This design was run with modified .lib files in place of the original ASAP7 PDK's. Gate delays, capacitances and power were changed (see the excerpt below), so these are not the results of the original ASAP7. The PDK's .lef, .gds and wire RC files are unchanged.

--- src/rtl/adc_capture_pkg.sv ---
// Shared types and defaults for the ADC frame-capture sequencer.
package adc_capture_pkg;

    localparam int FRAME_LEN_DEF = 1024;
    localparam int ADDR_W_DEF    = 10;
    localparam int DATA_W_DEF    = 16;
    localparam int DECIM_W_DEF   = 8;

    // Buffer word packing: channel B occupies the upper half of buf_wdata.
    localparam bit WDATA_CH_B_UPPER = 1'b1;

    typedef enum logic [1:0] {
        ST_IDLE    = 2'd0,
        ST_ARM     = 2'd1,
        ST_CAPTURE = 2'd2,
        ST_DONE    = 2'd3
    } cap_state_t;

endpackage

--- src/rtl/adc_trig_detect.sv ---
// Level-crossing trigger: selects a channel, remembers its previous sample
// and flags a signed rising crossing of the threshold.
module adc_trig_detect
    import adc_capture_pkg::*;
#(
    parameter int DATA_W = DATA_W_DEF
) (
    input  logic              clk,
    input  logic              rst,
    input  logic              clr,
    input  logic              en,
    input  logic              ch_sel,
    input  logic [DATA_W-1:0] level,
    input  logic [DATA_W-1:0] data_a,
    input  logic [DATA_W-1:0] data_b,
    output logic              trig_hit
);

    logic [DATA_W-1:0] cur_sample;
    logic [DATA_W-1:0] prev_sample;
    logic              prev_valid;

    assign cur_sample = ch_sel ? data_b : data_a;

    // Previous-sample history; clr wipes it so the first armed cycle cannot fire.
    always_ff @(posedge clk) begin
        if (rst) begin
            prev_sample <= '0;
            prev_valid  <= 1'b0;
        end else if (clr) begin
            prev_sample <= '0;
            prev_valid  <= 1'b0;
        end else if (en) begin
            prev_sample <= cur_sample;
            prev_valid  <= 1'b1;
        end
    end

    assign trig_hit = en && prev_valid
                      && ($signed(prev_sample) <  $signed(level))
                      && ($signed(cur_sample)  >= $signed(level));

endmodule

--- src/rtl/adc_capture_ctrl.sv ---
// Frame-capture sequencer between the dual-channel ADC and the FFT buffer.
//
// state      | meaning
// -----------+-----------------------------------------------------------
// ST_IDLE    | waiting for start; config is latched when start is taken
// ST_ARM     | watching the selected channel for a rising level crossing
// ST_CAPTURE | writing one decimated sample pair per D+1 cycles
// ST_DONE    | frame complete and held until frame_ack
module adc_capture_ctrl
    import adc_capture_pkg::*;
#(
    parameter int FRAME_LEN = FRAME_LEN_DEF,
    parameter int ADDR_W    = ADDR_W_DEF,
    parameter int DATA_W    = DATA_W_DEF,
    parameter int DECIM_W   = DECIM_W_DEF
) (
    input  logic                adc_dci,
    input  logic                sys_rst,
    input  logic [DATA_W-1:0]   adc_data,
    input  logic [DATA_W-1:0]   adc_data2,
    input  logic                start,
    input  logic                abort,
    input  logic [DECIM_W-1:0]  cfg_decim,
    input  logic                cfg_trig_en,
    input  logic                cfg_trig_ch,
    input  logic [DATA_W-1:0]   cfg_trig_level,
    output logic                buf_we,
    output logic [ADDR_W-1:0]   buf_addr,
    output logic [2*DATA_W-1:0] buf_wdata,
    output logic                frame_valid,
    input  logic                frame_ack,
    output logic                busy
);

    cap_state_t         state;
    cap_state_t         state_nxt;

    logic [DECIM_W-1:0] decim_q;
    logic               trig_ch_q;
    logic [DATA_W-1:0]  trig_level_q;

    logic [DECIM_W-1:0] dec_cnt;
    logic [ADDR_W-1:0]  addr_cnt;
    logic               frame_full;

    logic               start_ok;
    logic               trig_hit;
    logic               cap_en;
    logic               last_cap;

    assign start_ok = (state == ST_IDLE) && start && !abort;

    // A capture is either the trigger sample itself or a decimation tick;
    // abort suppresses it so nothing new is registered after the abort cycle.
    assign cap_en = !abort
                    && (((state == ST_ARM) && trig_hit)
                        || ((state == ST_CAPTURE) && !frame_full && (dec_cnt == '0)));

    assign last_cap = cap_en && (addr_cnt == ADDR_W'(FRAME_LEN - 1));

    adc_trig_detect #(
        .DATA_W (DATA_W)
    ) u_trig (
        .clk      (adc_dci),
        .rst      (sys_rst),
        .clr      (start_ok),
        .en       (state == ST_ARM),
        .ch_sel   (trig_ch_q),
        .level    (trig_level_q),
        .data_a   (adc_data),
        .data_b   (adc_data2),
        .trig_hit (trig_hit)
    );

    // State register.
    always_ff @(posedge adc_dci) begin
        if (sys_rst) begin
            state <= ST_IDLE;
        end else begin
            state <= state_nxt;
        end
    end

    // Next-state decode; abort overrides every other event.
    always_comb begin
        state_nxt = state;
        if (abort) begin
            state_nxt = ST_IDLE;
        end else begin
            case (state)
                ST_IDLE: begin
                    if (start) begin
                        state_nxt = cfg_trig_en ? ST_ARM : ST_CAPTURE;
                    end
                end
                ST_ARM: begin
                    if (trig_hit) begin
                        state_nxt = ST_CAPTURE;
                    end
                end
                ST_CAPTURE: begin
                    if (frame_full) begin
                        state_nxt = ST_DONE;
                    end
                end
                ST_DONE: begin
                    if (frame_ack) begin
                        state_nxt = ST_IDLE;
                    end
                end
                default: state_nxt = ST_IDLE;
            endcase
        end
    end

    // Config latch, decimation down-counter and write-address counter.
    always_ff @(posedge adc_dci) begin
        if (sys_rst) begin
            decim_q      <= '0;
            trig_ch_q    <= 1'b0;
            trig_level_q <= '0;
            dec_cnt      <= '0;
            addr_cnt     <= '0;
            frame_full   <= 1'b0;
        end else if (start_ok) begin
            decim_q      <= cfg_decim;
            trig_ch_q    <= cfg_trig_ch;
            trig_level_q <= cfg_trig_level;
            dec_cnt      <= '0;
            addr_cnt     <= '0;
            frame_full   <= 1'b0;
        end else if (cap_en) begin
            dec_cnt  <= decim_q;
            addr_cnt <= addr_cnt + 1'b1;
            if (last_cap) begin
                frame_full <= 1'b1;
            end
        end else if ((state == ST_CAPTURE) && (dec_cnt != '0)) begin
            dec_cnt <= dec_cnt - 1'b1;
        end
    end

    // Registered buffer write port.
    always_ff @(posedge adc_dci) begin
        if (sys_rst) begin
            buf_we    <= 1'b0;
            buf_addr  <= '0;
            buf_wdata <= '0;
        end else begin
            buf_we <= cap_en;
            if (cap_en) begin
                buf_addr  <= addr_cnt;
                buf_wdata <= WDATA_CH_B_UPPER ? {adc_data2, adc_data}
                                              : {adc_data, adc_data2};
            end
        end
    end

    assign frame_valid = (state == ST_DONE);
    assign busy        = (state != ST_IDLE);

endmodule

--- config.mk ---
export PLATFORM = asap7
export DESIGN_NAME = adc_capture_ctrl
export DESIGN_NICKNAME = d
export VERILOG_FILES = /design/src/rtl/adc_capture_pkg.sv /design/src/rtl/adc_trig_detect.sv /design/src/rtl/adc_capture_ctrl.sv
export SDC_FILE = /design/constraint.sdc
export NUM_CORES = 1
export LEC_CHECK = 0
export BUFFER_PORTS_ARGS = -buffer_cell BUFx2_ASAP7_75t_R
export CORE_MARGIN = 1
export CORE_UTILIZATION = 40
export CORNER = TC
export CTS_CLUSTER_SIZE = 25
export DETAILED_ROUTE_END_ITERATION = 12
export GPL_ROUTABILITY_DRIVEN = 0
export PLACE_DENSITY = 0.61
export SLEW_MARGIN = 0
export SYNTH_ARGS = -nofsm -noshare
export SYNTH_HDL_FRONTEND = slang
export SYNTH_SLANG_ARGS = --single-unit
export TC_NLDM_LIB_FILES = /design/modified/asap7sc7p5t_AO_RVT_TT_nldm_211120.lib /design/modified/asap7sc7p5t_INVBUF_RVT_TT_nldm_220122.lib /design/modified/asap7sc7p5t_OA_RVT_TT_nldm_211120.lib /design/modified/asap7sc7p5t_SIMPLE_RVT_TT_nldm_211120.lib /design/modified/asap7sc7p5t_SEQ_RVT_TT_nldm_220123.lib
--- constraint.sdc ---
# times in ps, capacitances in fF
create_clock -name adc_dci -period 1211 [get_ports adc_dci]
set_clock_uncertainty 20 [all_clocks]
set_input_delay 121.1 -clock adc_dci [delete_from_list [all_inputs] [get_ports adc_dci]]
set_output_delay 121.1 -clock adc_dci [all_outputs]
set_load 1 [all_outputs]
--- asap7_excerpts/config.mk ---
# Excerpt of asap7/config.mk
# A value set with ?= is a default, which the design's own settings replace.
export DONT_USE_CELLS          = *x1p*_ASAP7* *xp*_ASAP7*
export DONT_USE_CELLS          += SDF* ICG*
export PLACE_DENSITY ?= 0.60
export MIN_ROUTING_LAYER       ?= M2
export MIN_CLK_ROUTING_LAYER   ?= M4
export MAX_ROUTING_LAYER       ?= M7
--- asap7_excerpts/tech.lef ---
# Excerpt of asap7/lef/asap7_tech_1x_201209.lef
LAYER M2
  TYPE ROUTING ;
  DIRECTION HORIZONTAL ;
  WIDTH 0.018 ;
  PITCH 0.045 0.036 ;
END M2
LAYER M3
  TYPE ROUTING ;
  DIRECTION VERTICAL ;
  PITCH 0.036 ;
  WIDTH 0.018 ;
END M3
LAYER M4
  TYPE ROUTING ;
  DIRECTION HORIZONTAL ;
  PITCH 0.048 ;
  WIDTH 0.024 ;
END M4
LAYER M5
  TYPE ROUTING ;
  DIRECTION VERTICAL ;
  PITCH 0.048 ;
  WIDTH 0.024 ;
END M5
LAYER M6
  TYPE ROUTING ;
  DIRECTION HORIZONTAL ;
  PITCH 0.064 ;
  WIDTH 0.032 ;
END M6
LAYER M7
  TYPE ROUTING ;
  DIRECTION VERTICAL ;
  PITCH 0.064 ;
  WIDTH 0.032 ;
  TYPE ROUTING ;
  DIRECTION VERTICAL ;
END M7
# Excerpt of asap7/lef/asap7sc7p5t_28_R_1x_220121a.lef
SITE asap7sc7p5t
  CLASS CORE ;
  SIZE 0.054 BY 0.270 ;
END asap7sc7p5t
--- asap7_excerpts/setRC.tcl ---
# Excerpt of asap7/setRC.tcl
# kohm/um and fF/um, for estimates until the routed wires are extracted.
set_layer_rc -layer M2 -resistance 4.62311E-02 -capacitance 1.84542E-01
set_layer_rc -layer M3 -resistance 3.63251E-02 -capacitance 1.53955E-01
set_layer_rc -layer M4 -resistance 2.03083E-02 -capacitance 1.89434E-01
set_layer_rc -layer M5 -resistance 1.93005E-02 -capacitance 1.71593E-01
set_layer_rc -layer M6 -resistance 1.18619E-02 -capacitance 1.76146E-01
set_layer_rc -layer M7 -resistance 1.25311E-02 -capacitance 1.47030E-01
set_wire_rc -signal -resistance 3.23151E-02 -capacitance 1.73323E-01
set_wire_rc -clock -resistance 5.13971E-02 -capacitance 1.44549E-01
--- asap7_excerpts/modified/cells.lib ---
/* modified .lib: these are not the original PDK's values */
/* Excerpt of the modified library that the flow read. It holds, for a selection of cell families,
   the type with the most total area after synthesis of the first run. It also covers part of the
   worst setup path after layout of the first run. Some of that path's arcs have their delay table,
   with only the index points near the path's slews and loads. The other tables are samples, cut to
   their first index points. Units and nominal conditions, the same in each file, are given once.
   Other cells, attributes and tables are omitted. */
/* /design/modified/asap7sc7p5t_AO_RVT_TT_nldm_211120.lib (modified) */
library (asap7sc7p5t_AO_RVT_TT_nldm_211120) {
  delay_model : table_lookup;
  capacitive_load_unit (1,ff);
  leakage_power_unit : "1pW";
  time_unit : "1ps";
  voltage_unit : "1V";
  input_threshold_pct_fall : 50;
  input_threshold_pct_rise : 50;
  nom_voltage : 0.7;
  output_threshold_pct_fall : 50;
  output_threshold_pct_rise : 50;
  slew_lower_threshold_pct_fall : 10;
  slew_lower_threshold_pct_rise : 10;
  slew_upper_threshold_pct_fall : 90;
  slew_upper_threshold_pct_rise : 90;
  lu_table_template (delay_template_7x7_x1) {
    variable_1 : input_net_transition;
    variable_2 : total_output_net_capacitance;
  }
  power_lut_template (power_template_7x7_x1) {
    variable_1 : input_transition_time;
    variable_2 : total_output_net_capacitance;
  }
  cell (AO21x2_ASAP7_75t_R) {
    area : 0.10206;
    pin (Y) {
      direction : output;
      function : "(A1 * A2) + (B)";
      max_capacitance : 92.16;
      timing () {
        related_pin : "A1";
        timing_sense : positive_unate;
        timing_type : combinational;
        cell_rise (delay_template_7x7_x1) {
          index_1 ("160, 320");
          index_2 ("5.76, 11.52, 23.04, 46.08");
          values ( \
            "54.1911, 66.7567, 90.9951, 139.054", \
            "65.3847, 78.1564, 102.423, 150.489" \
          );
        }
      }
    }
    pin (A1) {
      direction : input;
      capacitance : 0.717677;
    }
    pin (A2) {
      direction : input;
      capacitance : 0.737622;
    }
    pin (B) {
      direction : input;
      capacitance : 0.738455;
    }
  }
  cell (AOI211x1_ASAP7_75t_R) {
    area : 0.17496;
    leakage_power () {
      value : 46.7318;
    }
    pin (Y) {
      direction : output;
      function : "(!A1 * !B * !C) + (!A2 * !B * !C)";
      max_capacitance : 46.08;
      internal_power () {
        related_pin : "C";
        when : "(!A1 * !A2 * !B)";
        rise_power (power_template_7x7_x1) {
          index_1 ("5, 10, 20");
          index_2 ("0.72, 1.44");
          values ( \
            "0.187634, 0.190097", \
            "0.183045, 0.185421", \
            "0.179247, 0.18181" \
          );
        }
      }
    }
    pin (A1) {
      direction : input;
      capacitance : 1.05954;
    }
    pin (A2) {
      direction : input;
      capacitance : 1.16752;
    }
    pin (B) {
      direction : input;
      capacitance : 1.13607;
    }
    pin (C) {
      direction : input;
      capacitance : 1.24381;
    }
  }
}
/* /design/modified/asap7sc7p5t_INVBUF_RVT_TT_nldm_220122.lib (modified) */
library (asap7sc7p5t_INVBUF_RVT_TT_nldm_211120) {
  lu_table_template (delay_template_7x7_x1) {
    variable_1 : input_net_transition;
    variable_2 : total_output_net_capacitance;
  }
  cell (BUFx2_ASAP7_75t_R) {
    area : 0.0729;
    leakage_power () {
      value : 114.598;
    }
    pin (Y) {
      direction : output;
      function : "A";
      max_capacitance : 92.16;
    }
    pin (A) {
      direction : input;
      capacitance : 0.560993;
    }
  }
  cell (BUFx3_ASAP7_75t_R) {
    area : 0.08748;
    pin (Y) {
      direction : output;
      function : "A";
      max_capacitance : 92.16;
      timing () {
        related_pin : "A";
        timing_sense : positive_unate;
        timing_type : combinational;
        cell_rise (delay_template_7x7_x1) {
          index_1 ("40, 80");
          index_2 ("23.04, 46.08, 92.16");
          values ( \
            "57.8018, 89.4142, 152.832", \
            "65.3557, 97.0406, 160.509" \
          );
        }
      }
    }
    pin (A) {
      direction : input;
      capacitance : 0.661069;
    }
  }
  cell (INVx1_ASAP7_75t_R) {
    area : 0.04374;
    leakage_power () {
      value : 20.9751;
    }
    pin (Y) {
      direction : output;
      function : "!A";
      max_capacitance : 46.08;
    }
    pin (A) {
      direction : input;
      capacitance : 0.588932;
    }
  }
  cell (INVx3_ASAP7_75t_R) {
    area : 0.0729;
    pin (Y) {
      direction : output;
      function : "!A";
      max_capacitance : 92.16;
      timing () {
        related_pin : "A";
        timing_sense : negative_unate;
        timing_type : combinational;
        cell_fall (delay_template_7x7_x1) {
          index_1 ("40, 80, 160, 320");
          index_2 ("5.76, 11.52, 23.04");
          values ( \
            "11.9941, 16.895, 24.5951", \
            "16.0385, 22.8151, 32.7821", \
            "21.2597, 30.7421, 44.5244", \
            "27.7866, 40.9154, 59.9956" \
          );
        }
      }
    }
    pin (A) {
      direction : input;
      capacitance : 1.67852;
    }
  }
}
/* /design/modified/asap7sc7p5t_OA_RVT_TT_nldm_211120.lib (modified) */
library (asap7sc7p5t_OA_RVT_TT_nldm_211120) {
  lu_table_template (delay_template_7x7_x1) {
    variable_1 : input_net_transition;
    variable_2 : total_output_net_capacitance;
  }
  power_lut_template (power_template_7x7_x1) {
    variable_1 : input_transition_time;
    variable_2 : total_output_net_capacitance;
  }
  cell (OA211x2_ASAP7_75t_R) {
    area : 0.11664;
    leakage_power () {
      value : 69.7162;
    }
    pin (Y) {
      direction : output;
      function : "(A1 * B * C) + (A2 * B * C)";
      max_capacitance : 92.16;
      timing () {
        related_pin : "A1";
        timing_sense : positive_unate;
        timing_type : combinational;
        cell_rise (delay_template_7x7_x1) {
          index_1 ("10, 20");
          index_2 ("1.44, 2.88, 5.76");
          values ( \
            "24.1511, 27.8038, 33.8875", \
            "26.848, 30.4875, 36.5533" \
          );
        }
      }
      internal_power () {
        related_pin : "C";
        when : "(!A1 * A2 * B)";
        rise_power (power_template_7x7_x1) {
          index_1 ("5, 10, 20");
          index_2 ("1.44, 2.88");
          values ( \
            "0.246309, 0.254399", \
            "0.243729, 0.252002", \
            "0.241892, 0.24953" \
          );
        }
      }
    }
    pin (A1) {
      direction : input;
      capacitance : 0.444164;
    }
    pin (A2) {
      direction : input;
      capacitance : 0.470386;
    }
    pin (B) {
      direction : input;
      capacitance : 0.358369;
    }
    pin (C) {
      direction : input;
      capacitance : 0.368053;
    }
  }
}
/* /design/modified/asap7sc7p5t_SIMPLE_RVT_TT_nldm_211120.lib (modified) */
library (asap7sc7p5t_SIMPLE_RVT_TT_nldm_211120) {
  lu_table_template (delay_template_7x7_x1) {
    variable_1 : input_net_transition;
    variable_2 : total_output_net_capacitance;
  }
  cell (AND2x2_ASAP7_75t_R) {
    area : 0.08748;
    leakage_power () {
      value : 67.4037;
    }
    pin (Y) {
      direction : output;
      function : "(A * B)";
      max_capacitance : 92.16;
      timing () {
        related_pin : "A";
        timing_sense : positive_unate;
        timing_type : combinational;
        cell_rise (delay_template_7x7_x1) {
          index_1 ("5, 10");
          index_2 ("1.44, 2.88");
          values ( \
            "14.3238, 16.9651", \
            "15.2166, 17.85" \
          );
        }
      }
    }
    pin (A) {
      direction : input;
      capacitance : 0.570325;
    }
    pin (B) {
      direction : input;
      capacitance : 0.62106;
    }
  }
  cell (MAJx2_ASAP7_75t_R) {
    area : 0.13122;
    leakage_power () {
      value : 145.514;
    }
    pin (Y) {
      direction : output;
      function : "(A * B) + (A * C) + (B * C)";
      max_capacitance : 92.16;
      timing () {
        related_pin : "A";
        timing_sense : positive_unate;
        timing_type : combinational;
        cell_rise (delay_template_7x7_x1) {
          index_1 ("5, 10, 20");
          index_2 ("1.44, 2.88");
          values ( \
            "18.7536, 22.0814", \
            "20.0302, 23.3513", \
            "22.8295, 26.1376" \
          );
        }
      }
    }
    pin (A) {
      direction : input;
      capacitance : 0.53188;
    }
    pin (B) {
      direction : input;
      capacitance : 1.00366;
    }
    pin (C) {
      direction : input;
      capacitance : 0.853519;
    }
  }
  cell (NAND2x1_ASAP7_75t_R) {
    area : 0.08748;
    leakage_power () {
      value : 74.8131;
    }
    pin (Y) {
      direction : output;
      function : "(!A) + (!B)";
      max_capacitance : 46.08;
      timing () {
        related_pin : "A";
        timing_sense : negative_unate;
        timing_type : combinational;
        cell_rise (delay_template_7x7_x1) {
          index_1 ("5, 10");
          index_2 ("0.72, 1.44, 2.88");
          values ( \
            "7.05643, 9.07208, 13.0035", \
            "8.2229, 10.3047, 14.223" \
          );
        }
      }
    }
    pin (A) {
      direction : input;
      capacitance : 1.15851;
    }
    pin (B) {
      direction : input;
      capacitance : 1.15869;
    }
  }
  cell (NOR2x1_ASAP7_75t_R) {
    area : 0.08748;
    leakage_power () {
      value : 36.9283;
    }
    pin (Y) {
      direction : output;
      function : "(!A * !B)";
      max_capacitance : 46.08;
      timing () {
        related_pin : "A";
        timing_sense : negative_unate;
        timing_type : combinational;
        cell_rise (delay_template_7x7_x1) {
          index_1 ("5, 10, 20");
          index_2 ("0.72, 1.44, 2.88");
          values ( \
            "8.07165, 10.5117, 15.3186", \
            "9.37932, 11.8386, 16.6705", \
            "11.4555, 14.1921, 19.0499" \
          );
        }
      }
    }
    pin (A) {
      direction : input;
      capacitance : 1.01137;
    }
    pin (B) {
      direction : input;
      capacitance : 1.02735;
    }
  }
  cell (OR4x1_ASAP7_75t_R) {
    area : 0.10206;
    leakage_power () {
      value : 53.2961;
    }
    pin (Y) {
      direction : output;
      function : "(A) + (B) + (C) + (D)";
      max_capacitance : 46.08;
      timing () {
        related_pin : "A";
        timing_sense : positive_unate;
        timing_type : combinational;
        cell_rise (delay_template_7x7_x1) {
          index_1 ("5, 10, 20");
          index_2 ("0.72, 1.44, 2.88");
          values ( \
            "7.42307, 9.10921, 12.3119", \
            "8.35527, 10.0334, 13.2391", \
            "9.95847, 11.6376, 14.8474" \
          );
        }
      }
    }
    pin (A) {
      direction : input;
      capacitance : 0.745219;
    }
    pin (B) {
      direction : input;
      capacitance : 0.689819;
    }
    pin (C) {
      direction : input;
      capacitance : 0.684721;
    }
    pin (D) {
      direction : input;
      capacitance : 0.70904;
    }
  }
  cell (XNOR2x2_ASAP7_75t_R) {
    area : 0.16038;
    leakage_power () {
      value : 122.999;
    }
    pin (Y) {
      direction : output;
      function : "(A * B) + (!A * !B)";
      max_capacitance : 92.16;
      timing () {
        related_pin : "A";
        timing_sense : positive_unate;
        timing_type : combinational;
        when : "B";
        cell_rise (delay_template_7x7_x1) {
          index_1 ("5, 10");
          index_2 ("1.44, 2.88, 5.76");
          values ( \
            "12.2893, 14.3633, 17.9249", \
            "12.9372, 15.0109, 18.5733" \
          );
        }
      }
    }
    pin (A) {
      direction : input;
      capacitance : 0.914296;
    }
    pin (B) {
      direction : input;
      capacitance : 0.883927;
    }
  }
}
/* /design/modified/asap7sc7p5t_SEQ_RVT_TT_nldm_220123.lib (modified) */
library (asap7sc7p5t_SEQ_RVT_TT_nldm_220123) {
  lu_table_template (delay_template_7x7) {
    variable_1 : input_net_transition;
    variable_2 : total_output_net_capacitance;
  }
  power_lut_template (passive_power_template_7x1) {
    variable_1 : input_transition_time;
  }
  cell (DFFHQNx1_ASAP7_75t_R) {
    area : 0.2916;
    leakage_power () {
      value : 149.329;
    }
    pin (QN) {
      direction : output;
      function : "IQN";
      max_capacitance : 46.08;
      timing () {
        related_pin : "CLK";
        timing_sense : non_unate;
        timing_type : rising_edge;
        cell_rise (delay_template_7x7) {
          index_1 ("20, 40, 80");
          index_2 ("11.52, 23.04, 46.08");
          values ( \
            "81.3024, 117.824, 190.445", \
            "85.6368, 122.146, 194.77", \
            "91.5824, 128.094, 200.715" \
          );
        }
      }
    }
    pin (CLK) {
      direction : input;
      capacitance : 0.450999;
      internal_power () {
        when : "(!D * !QN)";
        fall_power (passive_power_template_7x1) {
          index_1 ("5, 10, 20");
          values ( \
            "0.430378, 0.427804, 0.423379" \
          );
        }
      }
    }
    pin (D) {
      direction : input;
      capacitance : 0.530881;
    }
    ff (IQN,IQNN) {
      clocked_on : "CLK";
      next_state : "!D";
    }
  }
}
(results with the modified .lib)
== Yosys cells after proc, flatten, opt, wreduce, memory -nomap -nowiden ==
Cells that the tools add are included.

* Word-level logic and storage cells: 56
* Output and inout bits: 45
* Bits in registers: 106
* Bits of input ports: 63

* Equal/unequal tests: 8
* Magnitude comparators: 2
* Muxes and demuxes: 9
* Add/subtract/negate cells: 2
* Reduce and logical (&&, ||, !) cells: 23

{| class="wikitable"
|+ Operators by type and width
! kind !! count
|-
| 16-bit >= comparator || 1
|-
| 16-bit < comparator || 1
|-
| 16-bit two-way mux || 1
|-
| 8-bit two-way mux || 2
|-
| 1-bit logical AND || 11
|-
| 10-bit by 1-bit adder with 10-bit output (second input constant) || 1
|-
| 10-bit equality test (second input constant) || 1
|-
| 2-bit two-way mux || 5
|-
| 8-bit logical NOT || 1
|-
| 2-bit case mux with 4 select lines || 1
|-
| 8-bit nonzero test || 1
|-
| 8-bit by 1-bit subtractor with 8-bit output (second input constant) || 1
|-
| 2-bit inequality test (second input constant) || 3
|-
| 2-bit equality test (second input constant) || 2
|-
| 4-bit AND reduction || 1
|-
| 2-bit nonzero test || 2
|-
| 2-bit OR reduction || 2
|-
| 2-bit by 1-bit equality test with 1-bit output (second input constant) || 1
|-
| 1-bit logical NOT || 2
|-
| 2-bit logical NOT || 1
|-
| 2-bit by 1-bit inequality test with 1-bit output (second input constant) || 1
|-
| 2-bit AND reduction || 1
|-
| 1-bit logical OR || 1
|}

== Logic depth before layout (Yosys ltp) ==
Gate-level depths: netlist of the first run.

* Word-level depth: 9
* Gate-level depth with buffers: 14
* Gate-level depth less buffers: 9

== By module ==
From an unflattened synthesis of the first run, not the netlist that was laid out.

* Cells, all modules: 703
* Area total of the unflattened synthesis: 86.911 um2

{| class="wikitable"
|+ By module, submodules not included
! module !! times used !! sequential area each (um2) !! area each (um2) !! cells each
|-
| adc_capture_ctrl || 1 || 25.952 || 62.723 || 498
|-
| adc_trig_detect || 1 || 4.957 || 24.188 || 205
|}

== Worst setup path before layout of the first run ==
Ideal clock, no wire load.

* Kind: input-to-reg
* From: input port adc_data[5]
* To: register addr_cnt[0]
* Buffers on the path: 3
* Data required time: 1,175.0 ps
* Slack: 755.4 ps
* Data arrival time: 419.6 ps
* Stages: 12
* Library setup time: 16.0 ps
* Path through: AND2x2 AO21x2 AO33x2 AO221x1 AOI21x1 OA211x2 AO21x1 BUFx6f AO21x2 BUFx12f BUFx12f AO21x1

* Word-level cells in the longest chain between the ends: 6

{| class="wikitable"
|+ Ends and longest elaborated chain
! what !! RTL line !! text
|-
| from (decl) || adc_capture_ctrl.sv:19 || <nowiki>input logic [DATA_W-1:0] adc_data,</nowiki>
|-
| 16-bit two-way mux || adc_trig_detect.sv:23 || <nowiki>assign cur_sample = ch_sel ? data_b : data_a;</nowiki>
|-
| 16-bit >= comparator || adc_trig_detect.sv:41 || <nowiki>&& ($signed(cur_sample) >= $signed(level));</nowiki>
|-
| 1-bit logical AND || adc_trig_detect.sv:41 ||
|-
| 1-bit logical AND || adc_capture_ctrl.sv:56 || <nowiki>&& (((state == ST_ARM) && trig_hit)</nowiki>
|-
| 1-bit logical OR || adc_capture_ctrl.sv:57 || <nowiki>|| ((state == ST_CAPTURE) && !frame_full && (dec_cnt == '0)));</nowiki>
|-
| 1-bit logical AND || adc_capture_ctrl.sv:56 ||
|-
| to (signal assigned) || adc_capture_ctrl.sv:134 || <nowiki>addr_cnt <= addr_cnt + 1'b1;</nowiki>
|-
| to (decl) || adc_capture_ctrl.sv:43 || <nowiki>logic [ADDR_W-1:0] addr_cnt;</nowiki>
|}

No other way between the ends.
A chain may end at the register's enable or synchronous reset.

== Final worst setup path of the first run ==
* From: register trig_ch_q
* To: register buf_wdata[10]

* Word-level cells in the longest chain between the ends: 6

{| class="wikitable"
|+ Ends and longest elaborated chain
! what !! RTL line !! text
|-
| from (decl) || adc_capture_ctrl.sv:39 || <nowiki>logic trig_ch_q;</nowiki>
|-
| from (signal assigned) || adc_capture_ctrl.sv:127 || <nowiki>trig_ch_q <= cfg_trig_ch;</nowiki>
|-
| 16-bit two-way mux || adc_trig_detect.sv:23 ||
|-
| 16-bit >= comparator || adc_trig_detect.sv:41 ||
|-
| 1-bit logical AND || adc_trig_detect.sv:41 ||
|-
| 1-bit logical AND || adc_capture_ctrl.sv:56 ||
|-
| 1-bit logical OR || adc_capture_ctrl.sv:57 ||
|-
| 1-bit logical AND || adc_capture_ctrl.sv:56 ||
|-
| to (signal assigned) || adc_capture_ctrl.sv:153 || <nowiki>buf_wdata <= WDATA_CH_B_UPPER ? {adc_data2, adc_data}</nowiki>
|-
| to (decl) || adc_capture_ctrl.sv:29 || <nowiki>output logic [2*DATA_W-1:0] buf_wdata,</nowiki>
|}

No other way between the ends.

== The excerpt's cells in the synthesized netlist of the first run ==
{| class="wikitable"
|+ Instances and area
! cell !! count !! area of all instances (um2)
|-
| DFFHQNx1 || 106 || 30.910
|-
| OA211x2 || 105 || 12.247
|-
| AOI211x1 || 46 || 8.048
|-
| BUFx2 || 91 || 6.634
|-
| INVx1 || 110 || 4.811
|-
| NAND2x1 || 38 || 3.324
|-
| XNOR2x2 || 16 || 2.566
|-
| AND2x2 || 27 || 2.362
|-
| NOR2x1 || 18 || 1.575
|-
| OR4x1 || 11 || 1.123
|-
| MAJx2 || 6 || 0.787
|-
| AO21x2 || 4 || 0.408
|-
| BUFx3 || 1 || 0.087
|-
| INVx3 || 1 || 0.073
|-
| types not in the excerpt (24) || 142 || 16.155
|-
| all cells || 722 || 91.110
|}

== Cell delays on the worst setup path of the routed design of the first run ==
With extracted wires. A load is pins plus wire; the timer also models wire resistance, so a delay can differ from the table's value at that load.

* Kind: reg-to-reg
* Launch clock arrival: 71.5 ps

{| class="wikitable"
|+ Arcs
! cell !! pins !! edges !! wire delay to the input (ps) !! input transition (ps) !! output load (fF) !! cell delay (ps)
|-
| DFFHQNx1 || CLK -> QN || rise -> rise || 0.0 || 33.4 || 16.18 || 96.1
|-
| INVx3 || A -> Y || rise -> fall || 6.3 || 128.2 || 15.49 || 30.9
|-
| AO21x1 || A1 -> Y || fall -> fall || 2.6 || 41.4 || 3.49 || 42.6
|-
| AO33x2 || B1 -> Y || fall -> fall || 0.2 || 30.8 || 0.76 || 45.9
|-
| AO221x1 || C -> Y || fall -> fall || 0.1 || 13.6 || 1.88 || 38.6
|-
| AOI21x1 || B -> Y || fall -> rise || 0.2 || 21.6 || 0.50 || 14.8
|-
| OA211x2 || A1 -> Y || rise -> rise || 0.0 || 15.8 || 2.66 || 28.7
|-
| AO21x1 || B -> Y || rise -> rise || 0.3 || 17.4 || 18.75 || 92.4
|-
| AO21x2 || A1 -> Y || rise -> rise || 1.6 || 185.4 || 11.79 || 68.5
|-
| BUFx3 || A -> Y || rise -> rise || 1.1 || 63.5 || 53.94 || 86.1
|-
| AOI211x1 || A2 -> Y || rise -> fall || 34.9 || 214.7 || 0.70 || 52.6
|}

* Data arrival time: 716.1 ps
* Data required time: 1,254.7 ps
* Slack: 538.7 ps

(results with the modified .lib)
==> report_table.html, run 1 <==
<table>
<tr><th>Metric</th><th>Value</th></tr>
<tr><th colspan="2">Status</th></tr>
<tr><td>Status</td><td>complete, no violations</td></tr>
<tr><th colspan="2">Setup path</th></tr>
<tr><td>Worst setup path category</td><td>reg -&gt; reg</td></tr>
<tr><td>CP endpoint kind</td><td>flip-flop</td></tr>
<tr><td>Library cell appearing most often on the critical path</td><td>AO21x1</td></tr>
<tr><td>Critical path startpoint category</td><td>flip-flop</td></tr>
<tr><td>Reg2Reg Setup Slack</td><td>539 ps</td></tr>
<tr><td>Total number of cells along the worst setup path</td><td>10</td></tr>
<tr><td>Required time of the critical path</td><td>1255 ps</td></tr>
<tr><td>Chain of cells forming the critical path</td><td>INVx3 -&gt; AO21x1 -&gt; AO33x2 -&gt; AO221x1 -&gt; AOI21x1 -&gt; OA211x2 -&gt; AO21x1 -&gt; AO21x2 -&gt; BUFx3 -&gt; AOI211x1</td></tr>
<tr><td>Cell with the largest stage delay on the worst path</td><td>DFFHQNx1</td></tr>
<tr><td>Critical path buffer and inverter count</td><td>2</td></tr>
<tr><td>Largest delay contributor family on the critical path</td><td>compound AO/OA/AOI/OAI gates</td></tr>
<tr><td>CP max stage delay</td><td>96 ps</td></tr>
<tr><td>Maximum net fanout on the critical path</td><td>41</td></tr>
<tr><td>Crit path DAT</td><td>716 ps</td></tr>
<tr><td>Register-to-Register Path Depth</td><td>10</td></tr>
<tr><th colspan="2">Drt</th></tr>
<tr><td>Average wire per standard cell</td><td>2.19 µm</td></tr>
<tr><td>Vias per Instance</td><td>7.32</td></tr>
<tr><td>Detailed Route WL</td><td>1880 µm</td></tr>
<tr><td>First-pass detailed-route iteration total</td><td>4</td></tr>
<tr><td>Post-detailed-route count of antenna-violating nets</td><td>0</td></tr>
<tr><td>Total number of vias</td><td>6280</td></tr>
<tr><td>Initial DRC count</td><td>160</td></tr>
<tr><td>Number of remaining DRC errors</td><td>0</td></tr>
<tr><th colspan="2">Placed design</th></tr>
<tr><td>Worst slack at placement</td><td>539 ps</td></tr>
<tr><td>Post-detail-place hpwl</td><td>1330 µm</td></tr>
<tr><td>Number of buffers inserted by port buffering</td><td>107</td></tr>
<tr><td>Placed Cells incl. Taps</td><td>842</td></tr>
<tr><th colspan="2">STA</th></tr>
<tr><td>Worst setup slack after layout</td><td>539 ps</td></tr>
<tr><td>RSZ-0062 raised after global routing</td><td>false</td></tr>
<tr><td>Setup violation total in the final timing report</td><td>0</td></tr>
<tr><td>Achievable Freq</td><td>1490 MHz</td></tr>
<tr><td>Relative slew margins</td><td>30.1%</td></tr>
<tr><td>Final clock period utilization by the worst path</td><td>55.5%</td></tr>
<tr><td>Tightest Pin Transition</td><td>224 ps</td></tr>
<tr><td>Clock period minus worst slack</td><td>672 ps</td></tr>
<tr><td>Worst Hold Margin</td><td>20.0 ps</td></tr>
<tr><td>Endpoints failing hold</td><td>0</td></tr>
<tr><td>Total Neg Setup Slack</td><td>0 ps</td></tr>
<tr><td>Pins Over Slew Limit</td><td>0</td></tr>
<tr><th colspan="2">Clocking</th></tr>
<tr><td>Number of cells upsized or downsized after cts</td><td>0</td></tr>
<tr><td>CTS Root Cell</td><td>BUFx4</td></tr>
<tr><td>Number of buffers added by the clock tree synthesis step</td><td>9</td></tr>
<tr><td>Number of buffers on the longest clock path</td><td>2</td></tr>
<tr><td>H-tree depth reported by CTS</td><td>3</td></tr>
<tr><td>Post-CTS setup repair buffer count</td><td>0</td></tr>
<tr><td>Number of buffers added to fix hold violations after cts</td><td>0</td></tr>
<tr><td>Number of sinks on the clock net</td><td>106</td></tr>
<tr><td>Clk pin slew, worst setup/hold paths</td><td>33 ps</td></tr>
<tr><td>TritonCTS clock tree</td><td>built</td></tr>
<tr><td>Skew-Pair Late Insertion Delay</td><td>72 ps</td></tr>
<tr><th colspan="2">Yosys</th></tr>
<tr><td>Mapped Avg Cell Area</td><td>0.126 µm²</td></tr>
<tr><td>Synth Flop Type</td><td>DFFHQNx1</td></tr>
<tr><td>Syn Nets</td><td>785</td></tr>
<tr><td>Count of yosys warnings during synthesis</td><td>1</td></tr>
<tr><td>Number of distinct standard cells referenced by the synthesized netlist</td><td>38</td></tr>
<tr><td>Fraction of registers with async set/reset</td><td>0%</td></tr>
<tr><td>Yosys reg bits</td><td>106</td></tr>
<tr><td>Cell area after technology mapping</td><td>91.1 µm²</td></tr>
<tr><td>Number of cells produced by synthesis</td><td>722</td></tr>
<tr><td>Register area share after synthesis</td><td>33.9%</td></tr>
<tr><th colspan="2">Power</th></tr>
<tr><td>Total power density per cell area</td><td>1970 nW/µm²</td></tr>
<tr><td>Peak supply drop</td><td>0.570 mV</td></tr>
<tr><td>LEAKAGE</td><td>49.7 nW</td></tr>
<tr><th colspan="2">Layout</th></tr>
<tr><td>Number of inserted filler cells in the final layout</td><td>1161</td></tr>
<tr><td>Synth-to-Final Area Change</td><td>4.58%</td></tr>
<tr><td>Fraction of layout cells with a size suffix above 1</td><td>40.9%</td></tr>
<tr><td>Number of diodes added for antenna fixing</td><td>0</td></tr>
<tr><td>Post-layout nets</td><td>806</td></tr>
<tr><td>Final std cells w/o fill</td><td>858</td></tr>
<tr><th colspan="2">Floorplanning</th></tr>
<tr><td>Core Area</td><td>224 µm²</td></tr>
<tr><td>Initial standard-cell utilization of the core</td><td>40.7%</td></tr>
<tr><td>Ports</td><td>108</td></tr>
<tr><td>Horizontal extent of the die</td><td>17.1 µm</td></tr>
<tr><td>Std cell rows</td><td>55</td></tr>
<tr><td>Die height</td><td>17.1 µm</td></tr>
<tr><td>Overall die area</td><td>292 µm²</td></tr>
<tr><th colspan="2">Global routing</th></tr>
<tr><td>Pin count of the biggest net entering global routing</td><td>52</td></tr>
<tr><td>Wire length of the first global-routing pass</td><td>3000 µm</td></tr>
<tr><td>Overall overflow remaining after global route</td><td>0</td></tr>
<tr><td>Total track usage</td><td>7.94%</td></tr>
<tr><td>Number of global-route vias before repair</td><td>6018</td></tr>
<tr><th colspan="2">Min path</th></tr>
<tr><td>Type of the worst min-delay path</td><td>reg -&gt; reg</td></tr>
<tr><td>WHS Path Cells</td><td>1</td></tr>
<tr><th colspan="2">Run</th></tr>
<tr><td>Max-capacitance violation count</td><td>0</td></tr>
</table>
## area by class of cell
type	instances	area, µm²	area share, %
repair buffers	112	8.24	8.65
flip-flops and latches	106	30.9	32.4
multi-input cells	403	46.3	48.6
well taps	110	3.21	3.37
inverters	111	4.88	5.13
clock inverters	6	0.598	0.627
clock buffers	10	1.12	1.18
## layer usage
layer	vias to the layer above	wire (µm)	GRT usage, %
M1	2487	-	-
M3	290	899	15.4
M4	66	123	1.81
M7	-	0	0
M5	0	69	2.67
M6	0	0	0
M2	3437	788	19.0
## final timing paths
| check | startpoint | to |
|---|---|---|
| min reg2reg | frame_full | frame_full |
| min | frame_full | frame_full |
| max reg2reg | trig_ch_q | buf_wdata[10] |
| max | trig_ch_q | buf_wdata[10] |
## cells in the mapped netlist, drive strengths merged, types with 3 or more instances
master / n / area share, %
OR4: 11 / 1.2
NOR2: 18 / 1.7
AOI21: 13 / 1.7
OR5: 4 / 0.51
MAJ: 6 / 0.86
AO221: 3 / 0.48
XNOR2: 18 / 3.2
OR3: 12 / 1.2
AO21: 54 / 5.2
INV: 111 / 5.4
NAND2: 38 / 3.6
AND4: 6 / 0.67
AND2: 28 / 2.8
OR2: 7 / 0.67
AO22: 6 / 0.86
BUF: 102 / 9.9
AND3: 8 / 0.77
OA211: 105 / 13
OA21: 5 / 0.56
DFFHQN: 106 / 34
AOI211: 46 / 8.8
## flip-flops by register name (all words and copies together), names as in the netlist, 2 cells and up
signal / count
addr_cnt: 10
buf_wdata: 32
u_trig.prev_sample: 16
trig_level_q: 16
dec_cnt: 8
state: 2
decim_q: 8
buf_addr: 10
## cell usage in the layout, fill, tap and decap left out, types with 3 or more instances in the layout
master,instances
AO21x2,4
OR3x1,12
OA211x2,105
OR5x1,4
INVx1,110
XNOR2x2,16
BUFx2,107
DFFHQNx1,106
NAND2x1,38
AND4x1,6
AOI21x1,13
AO21x1,50
AO22x1,6
AND2x2,27
AND3x1,8
BUFx4,9
INVx5,3
OR2x2,7
BUFx3,5
OA21x2,5
MAJx2,6
OR4x1,11
AO221x1,3
AOI211x1,46
NOR2x1,18
## metrics by stage
stage                     instance area (µm²)  power (mW)  utilization (%)
final                                    95.3       0.188             42.6
after global routing                     95.3       0.194             42.6
after CTS                                95.3       0.189             42.6
after detailed placement                 93.6       0.134             41.8
after global placement                   93.6       0.134             41.8
after floorplan                          91.1       0.130                -
## logic make-up (layout without fill, tap and decap cells)
logic type | count (synthesis) | count (layout) | share of synthesized area [%]
AO/OA/AOI/OAI | 242 | 242 | 32.8
buffers and inverters | 213 | 239 | 15.2
AND/OR/NAND/NOR | 135 | 135 | 13.6
flip-flops | 106 | 106 | 33.9
XOR/XNOR | 20 | 20 | 3.55
adder cells (fa/ha/maj) | 6 | 6 | 0.864
## where the power goes
group	switching (mW)	total (mW)	internal, mW
combinational	0.0212	0.0435	0.0222
sequential	0.00550	0.0872	0.0816
clock	0.0370	0.0573	0.0203
## worst reg2reg max path: cells and delay by family, from the launching register on
| family | cells | stage delay (ps) |
|---|---|---|
| flops | 1 | 96 |
| buf+inv | 2 | 124 |
| compound gates | 8 | 424 |
No activity file was read; power rests on OpenSTA's default activity.
==> run 2: changes to the inputs <==
PLACE_DENSITY = 0.63   (was 0.61)
clock period = 570 ps   (was 1211 ps; I/O delays follow)
(results with the modified .lib)
==> report_table.html, run 2 (synthesis results as in run 1) <==
<table>
<tr><th>Metric</th><th>Value</th></tr>
<tr><th colspan="2">Status</th></tr>
<tr><td>Status</td><td>complete, no violations</td></tr>
<tr><th colspan="2">Layout</th></tr>
<tr><td>Synth-to-Final Area Change</td><td>7.57%</td></tr>
<tr><td>Largest registers</td><td>buf_wdata x32, trig_level_q x16, u_trig.prev_sample x16</td></tr>
<tr><td>Post-route core utilization</td><td>43.8% (+1.2 points)</td></tr>
<tr><td>Max FFs per register</td><td>32 (unchanged)</td></tr>
<tr><td>Post-layout nets</td><td>845 (+4.8%)</td></tr>
<tr><td>Final non-filler cell area</td><td>98.0 µm² (+2.9%)</td></tr>
<tr><td>Number of diodes added for antenna fixing</td><td>0 (unchanged)</td></tr>
<tr><td>Highest-count cells in the layout ignoring fill and taps</td><td>143 x BUFx2, 110 x INVx1, 106 x DFFHQNx1</td></tr>
<tr><td>Register with the highest flop count</td><td>buf_wdata</td></tr>
<tr><td>Fraction of layout cells with a size suffix above 1</td><td>43.8% (+2.9 points)</td></tr>
<tr><td>Final std cells w/o fill</td><td>896 (+4.4%)</td></tr>
<tr><td>Commonest non-fill, non-tap cell in the layout</td><td>BUFx2</td></tr>
<tr><th colspan="2">Drt</th></tr>
<tr><td>Detailed Route WL</td><td>1840 µm (-2.1%)</td></tr>
<tr><td>Post-detailed-route count of antenna-violating nets</td><td>0 (unchanged)</td></tr>
<tr><td>WL M2</td><td>741 µm (-6.0%)</td></tr>
<tr><td>Average wire per standard cell</td><td>2.05 µm (-6.3%)</td></tr>
<tr><td>First-pass detailed-route iteration total</td><td>4 (unchanged)</td></tr>
<tr><td>Routed M3 length</td><td>893 µm (-0.67%)</td></tr>
<tr><td>Total number of vias</td><td>6405 (+2.0%)</td></tr>
<tr><td>Vias per Instance</td><td>7.15 (-2.3%)</td></tr>
<tr><td>Wire length on M4</td><td>147 µm (+20%)</td></tr>
<tr><td>Number of remaining DRC errors</td><td>0 (unchanged)</td></tr>
<tr><td>Initial DRC count</td><td>197 (+23%)</td></tr>
<tr><th colspan="2">Setup path</th></tr>
<tr><td>CP endpoint kind</td><td>flip-flop</td></tr>
<tr><td>Required time of the critical path</td><td>613 ps (-642 ps)</td></tr>
<tr><td>Chain of cells forming the critical path</td><td>INVx3 -&gt; AO21x2 -&gt; AO33x2 -&gt; AO221x1 -&gt; AOI21x1 -&gt; OA211x2 -&gt; AO21x1 -&gt; AO21x2 -&gt; BUFx3 -&gt; AOI211x1</td></tr>
<tr><td>Cell with the largest stage delay on the worst path</td><td>DFFHQNx1</td></tr>
<tr><td>Maximum net fanout on the critical path</td><td>19 (-54%)</td></tr>
<tr><td>CP max stage delay</td><td>95 ps (about the same)</td></tr>
<tr><td>Library cell appearing most often on the critical path</td><td>AO21x2</td></tr>
<tr><td>Largest delay contributor family on the critical path</td><td>compound AO/OA/AOI/OAI gates</td></tr>
<tr><td>Critical path startpoint category</td><td>flip-flop</td></tr>
<tr><td>Critical path buffer and inverter count</td><td>2 (unchanged)</td></tr>
<tr><td>Crit path DAT</td><td>549 ps (-167 ps)</td></tr>
<tr><td>Worst setup path category</td><td>reg -&gt; reg</td></tr>
<tr><th colspan="2">Clocking</th></tr>
<tr><td>Number of cells upsized or downsized after cts</td><td>0 (unchanged)</td></tr>
<tr><td>Post-CTS setup repair buffer count</td><td>0 (unchanged)</td></tr>
<tr><td>Number of buffers on the longest clock path</td><td>2 (unchanged)</td></tr>
<tr><td>Number of sinks on the clock net</td><td>106 (unchanged)</td></tr>
<tr><td>Clk pin slew, worst setup/hold paths</td><td>32 ps (about the same)</td></tr>
<tr><td>CTS Root Cell</td><td>BUFx4</td></tr>
<tr><td>TritonCTS clock tree</td><td>built</td></tr>
<tr><td>Number of buffers added to fix hold violations after cts</td><td>26 (+26)</td></tr>
<tr><td>H-tree depth reported by CTS</td><td>3 (unchanged)</td></tr>
<tr><td>Number of buffers added by the clock tree synthesis step</td><td>9 (unchanged)</td></tr>
<tr><td>Skew-Pair Late Insertion Delay</td><td>71 ps (about the same)</td></tr>
<tr><th colspan="2">Floorplanning</th></tr>
<tr><td>Initial standard-cell utilization of the core</td><td>40.7% (unchanged)</td></tr>
<tr><td>Die height</td><td>17.1 µm (unchanged)</td></tr>
<tr><td>Std cell rows</td><td>55 (unchanged)</td></tr>
<tr><td>Core Area</td><td>224 µm² (unchanged)</td></tr>
<tr><td>Ports</td><td>108 (unchanged)</td></tr>
<tr><td>Horizontal extent of the die</td><td>17.1 µm (unchanged)</td></tr>
<tr><td>Overall die area</td><td>292 µm² (unchanged)</td></tr>
<tr><th colspan="2">Power</th></tr>
<tr><td>LEAKAGE</td><td>52.5 nW (+5.7%)</td></tr>
<tr><td>Total power density per cell area</td><td>3980 nW/µm² (+100%)</td></tr>
<tr><td>Peak supply drop</td><td>1.41 mV (+150%)</td></tr>
<tr><td>PnR Total Power</td><td>390 µW (+110%)</td></tr>
<tr><th colspan="2">STA</th></tr>
<tr><td>RSZ-0062 raised after global routing</td><td>false</td></tr>
<tr><td>Worst setup slack after layout</td><td>63.8 ps (-475 ps)</td></tr>
<tr><td>Tightest Pin Transition</td><td>221 ps (-2.69 ps)</td></tr>
<tr><td>Endpoints failing hold</td><td>0 (unchanged)</td></tr>
<tr><td>Clock period minus worst slack</td><td>506 ps (-166 ps)</td></tr>
<tr><td>Total Neg Setup Slack</td><td>0 ps (unchanged)</td></tr>
<tr><td>Pins Over Slew Limit</td><td>0 (unchanged)</td></tr>
<tr><td>Final clock period utilization by the worst path</td><td>88.8% (+33 points)</td></tr>
<tr><td>Worst Hold Margin</td><td>3.20 ps (-16.8 ps)</td></tr>
<tr><td>Achievable Freq</td><td>1980 MHz (+33%)</td></tr>
<tr><td>Relative slew margins</td><td>31.0% (+0.84 points)</td></tr>
<tr><td>Setup violation total in the final timing report</td><td>0 (unchanged)</td></tr>
<tr><th colspan="2">Placed design</th></tr>
<tr><td>Placed Cells incl. Taps</td><td>847 (+0.59%)</td></tr>
<tr><td>Worst slack at placement</td><td>75.1 ps (-464 ps)</td></tr>
<tr><td>Placed cell areas</td><td>94.1 µm² (+0.59%)</td></tr>
<tr><td>Number of buffers inserted by port buffering</td><td>107 (unchanged)</td></tr>
<tr><td>Post-detail-place hpwl</td><td>1310 µm (-2.1%)</td></tr>
<tr><th colspan="2">Global routing</th></tr>
<tr><td>Overall overflow remaining after global route</td><td>0 (unchanged)</td></tr>
<tr><td>Total track usage</td><td>7.73% (-0.21 points)</td></tr>
<tr><td>Pin count of the biggest net entering global routing</td><td>53 (+1.9%)</td></tr>
<tr><td>Number of global-route vias before repair</td><td>5915 (-1.7%)</td></tr>
<tr><td>Wire length of the first global-routing pass</td><td>2900 µm (-3.3%)</td></tr>
<tr><th colspan="2">Run</th></tr>
<tr><td>Max-capacitance violation count</td><td>0 (unchanged)</td></tr>
<tr><th colspan="2">Min path</th></tr>
<tr><td>Type of the worst min-delay path</td><td>in -&gt; reg</td></tr>
</table>
-- run 2: cell type report --
type / instances / area [µm²]
Sequential cell: 106 / 30.9
Fill cell: 1175 / 126
Timing Repair Buffer: 151 / 11.3
Multi-Input combinational cell: 403 / 46.3
Clock inverter: 4 / 0.350
Tap cell: 110 / 3.21
Clock buffer: 11 / 1.06
Inverter: 111 / 4.88
-- run 2: tightest hold or removal path: cells and delay by family --
kind            cells  cell delay, ps
compound gates      2              29
buf+inv             2              21
-- run 2: report_power, final --
group / internal (mW) / switching, mW / total [mW]
clock network: 0.0367 / 0.0714 / 0.108
registers: 0.174 / 0.0113 / 0.185
logic: 0.0506 / 0.0463 / 0.0969
total: 0.261 / 0.129 / 0.390
-- run 2: path summary, 6_finish.rpt --
| kind | start | to | slack (ps) | cells past startpoint |
|---|---|---|---|---|
| worst max-delay path | trig_ch_q | buf_wdata[29] | 64 | 10 |
| worst min register to register | frame_full | frame_full | 22 | 1 |
| worst max register to register | trig_ch_q | buf_wdata[29] | 64 | 10 |
| worst min-delay path | adc_data[6] | buf_wdata[6] | 3 | 4 |
-- run 2: per-layer routing --
layer	share of wire [%]	up-vias	GRT usage, %
M5	3.1	0	2.19
M4	8.0	62	2.47
M6	0	0	0
M1	-	2565	-
M2	40	3468	17.7
M3	49	310	15.3
M7	0	-	0
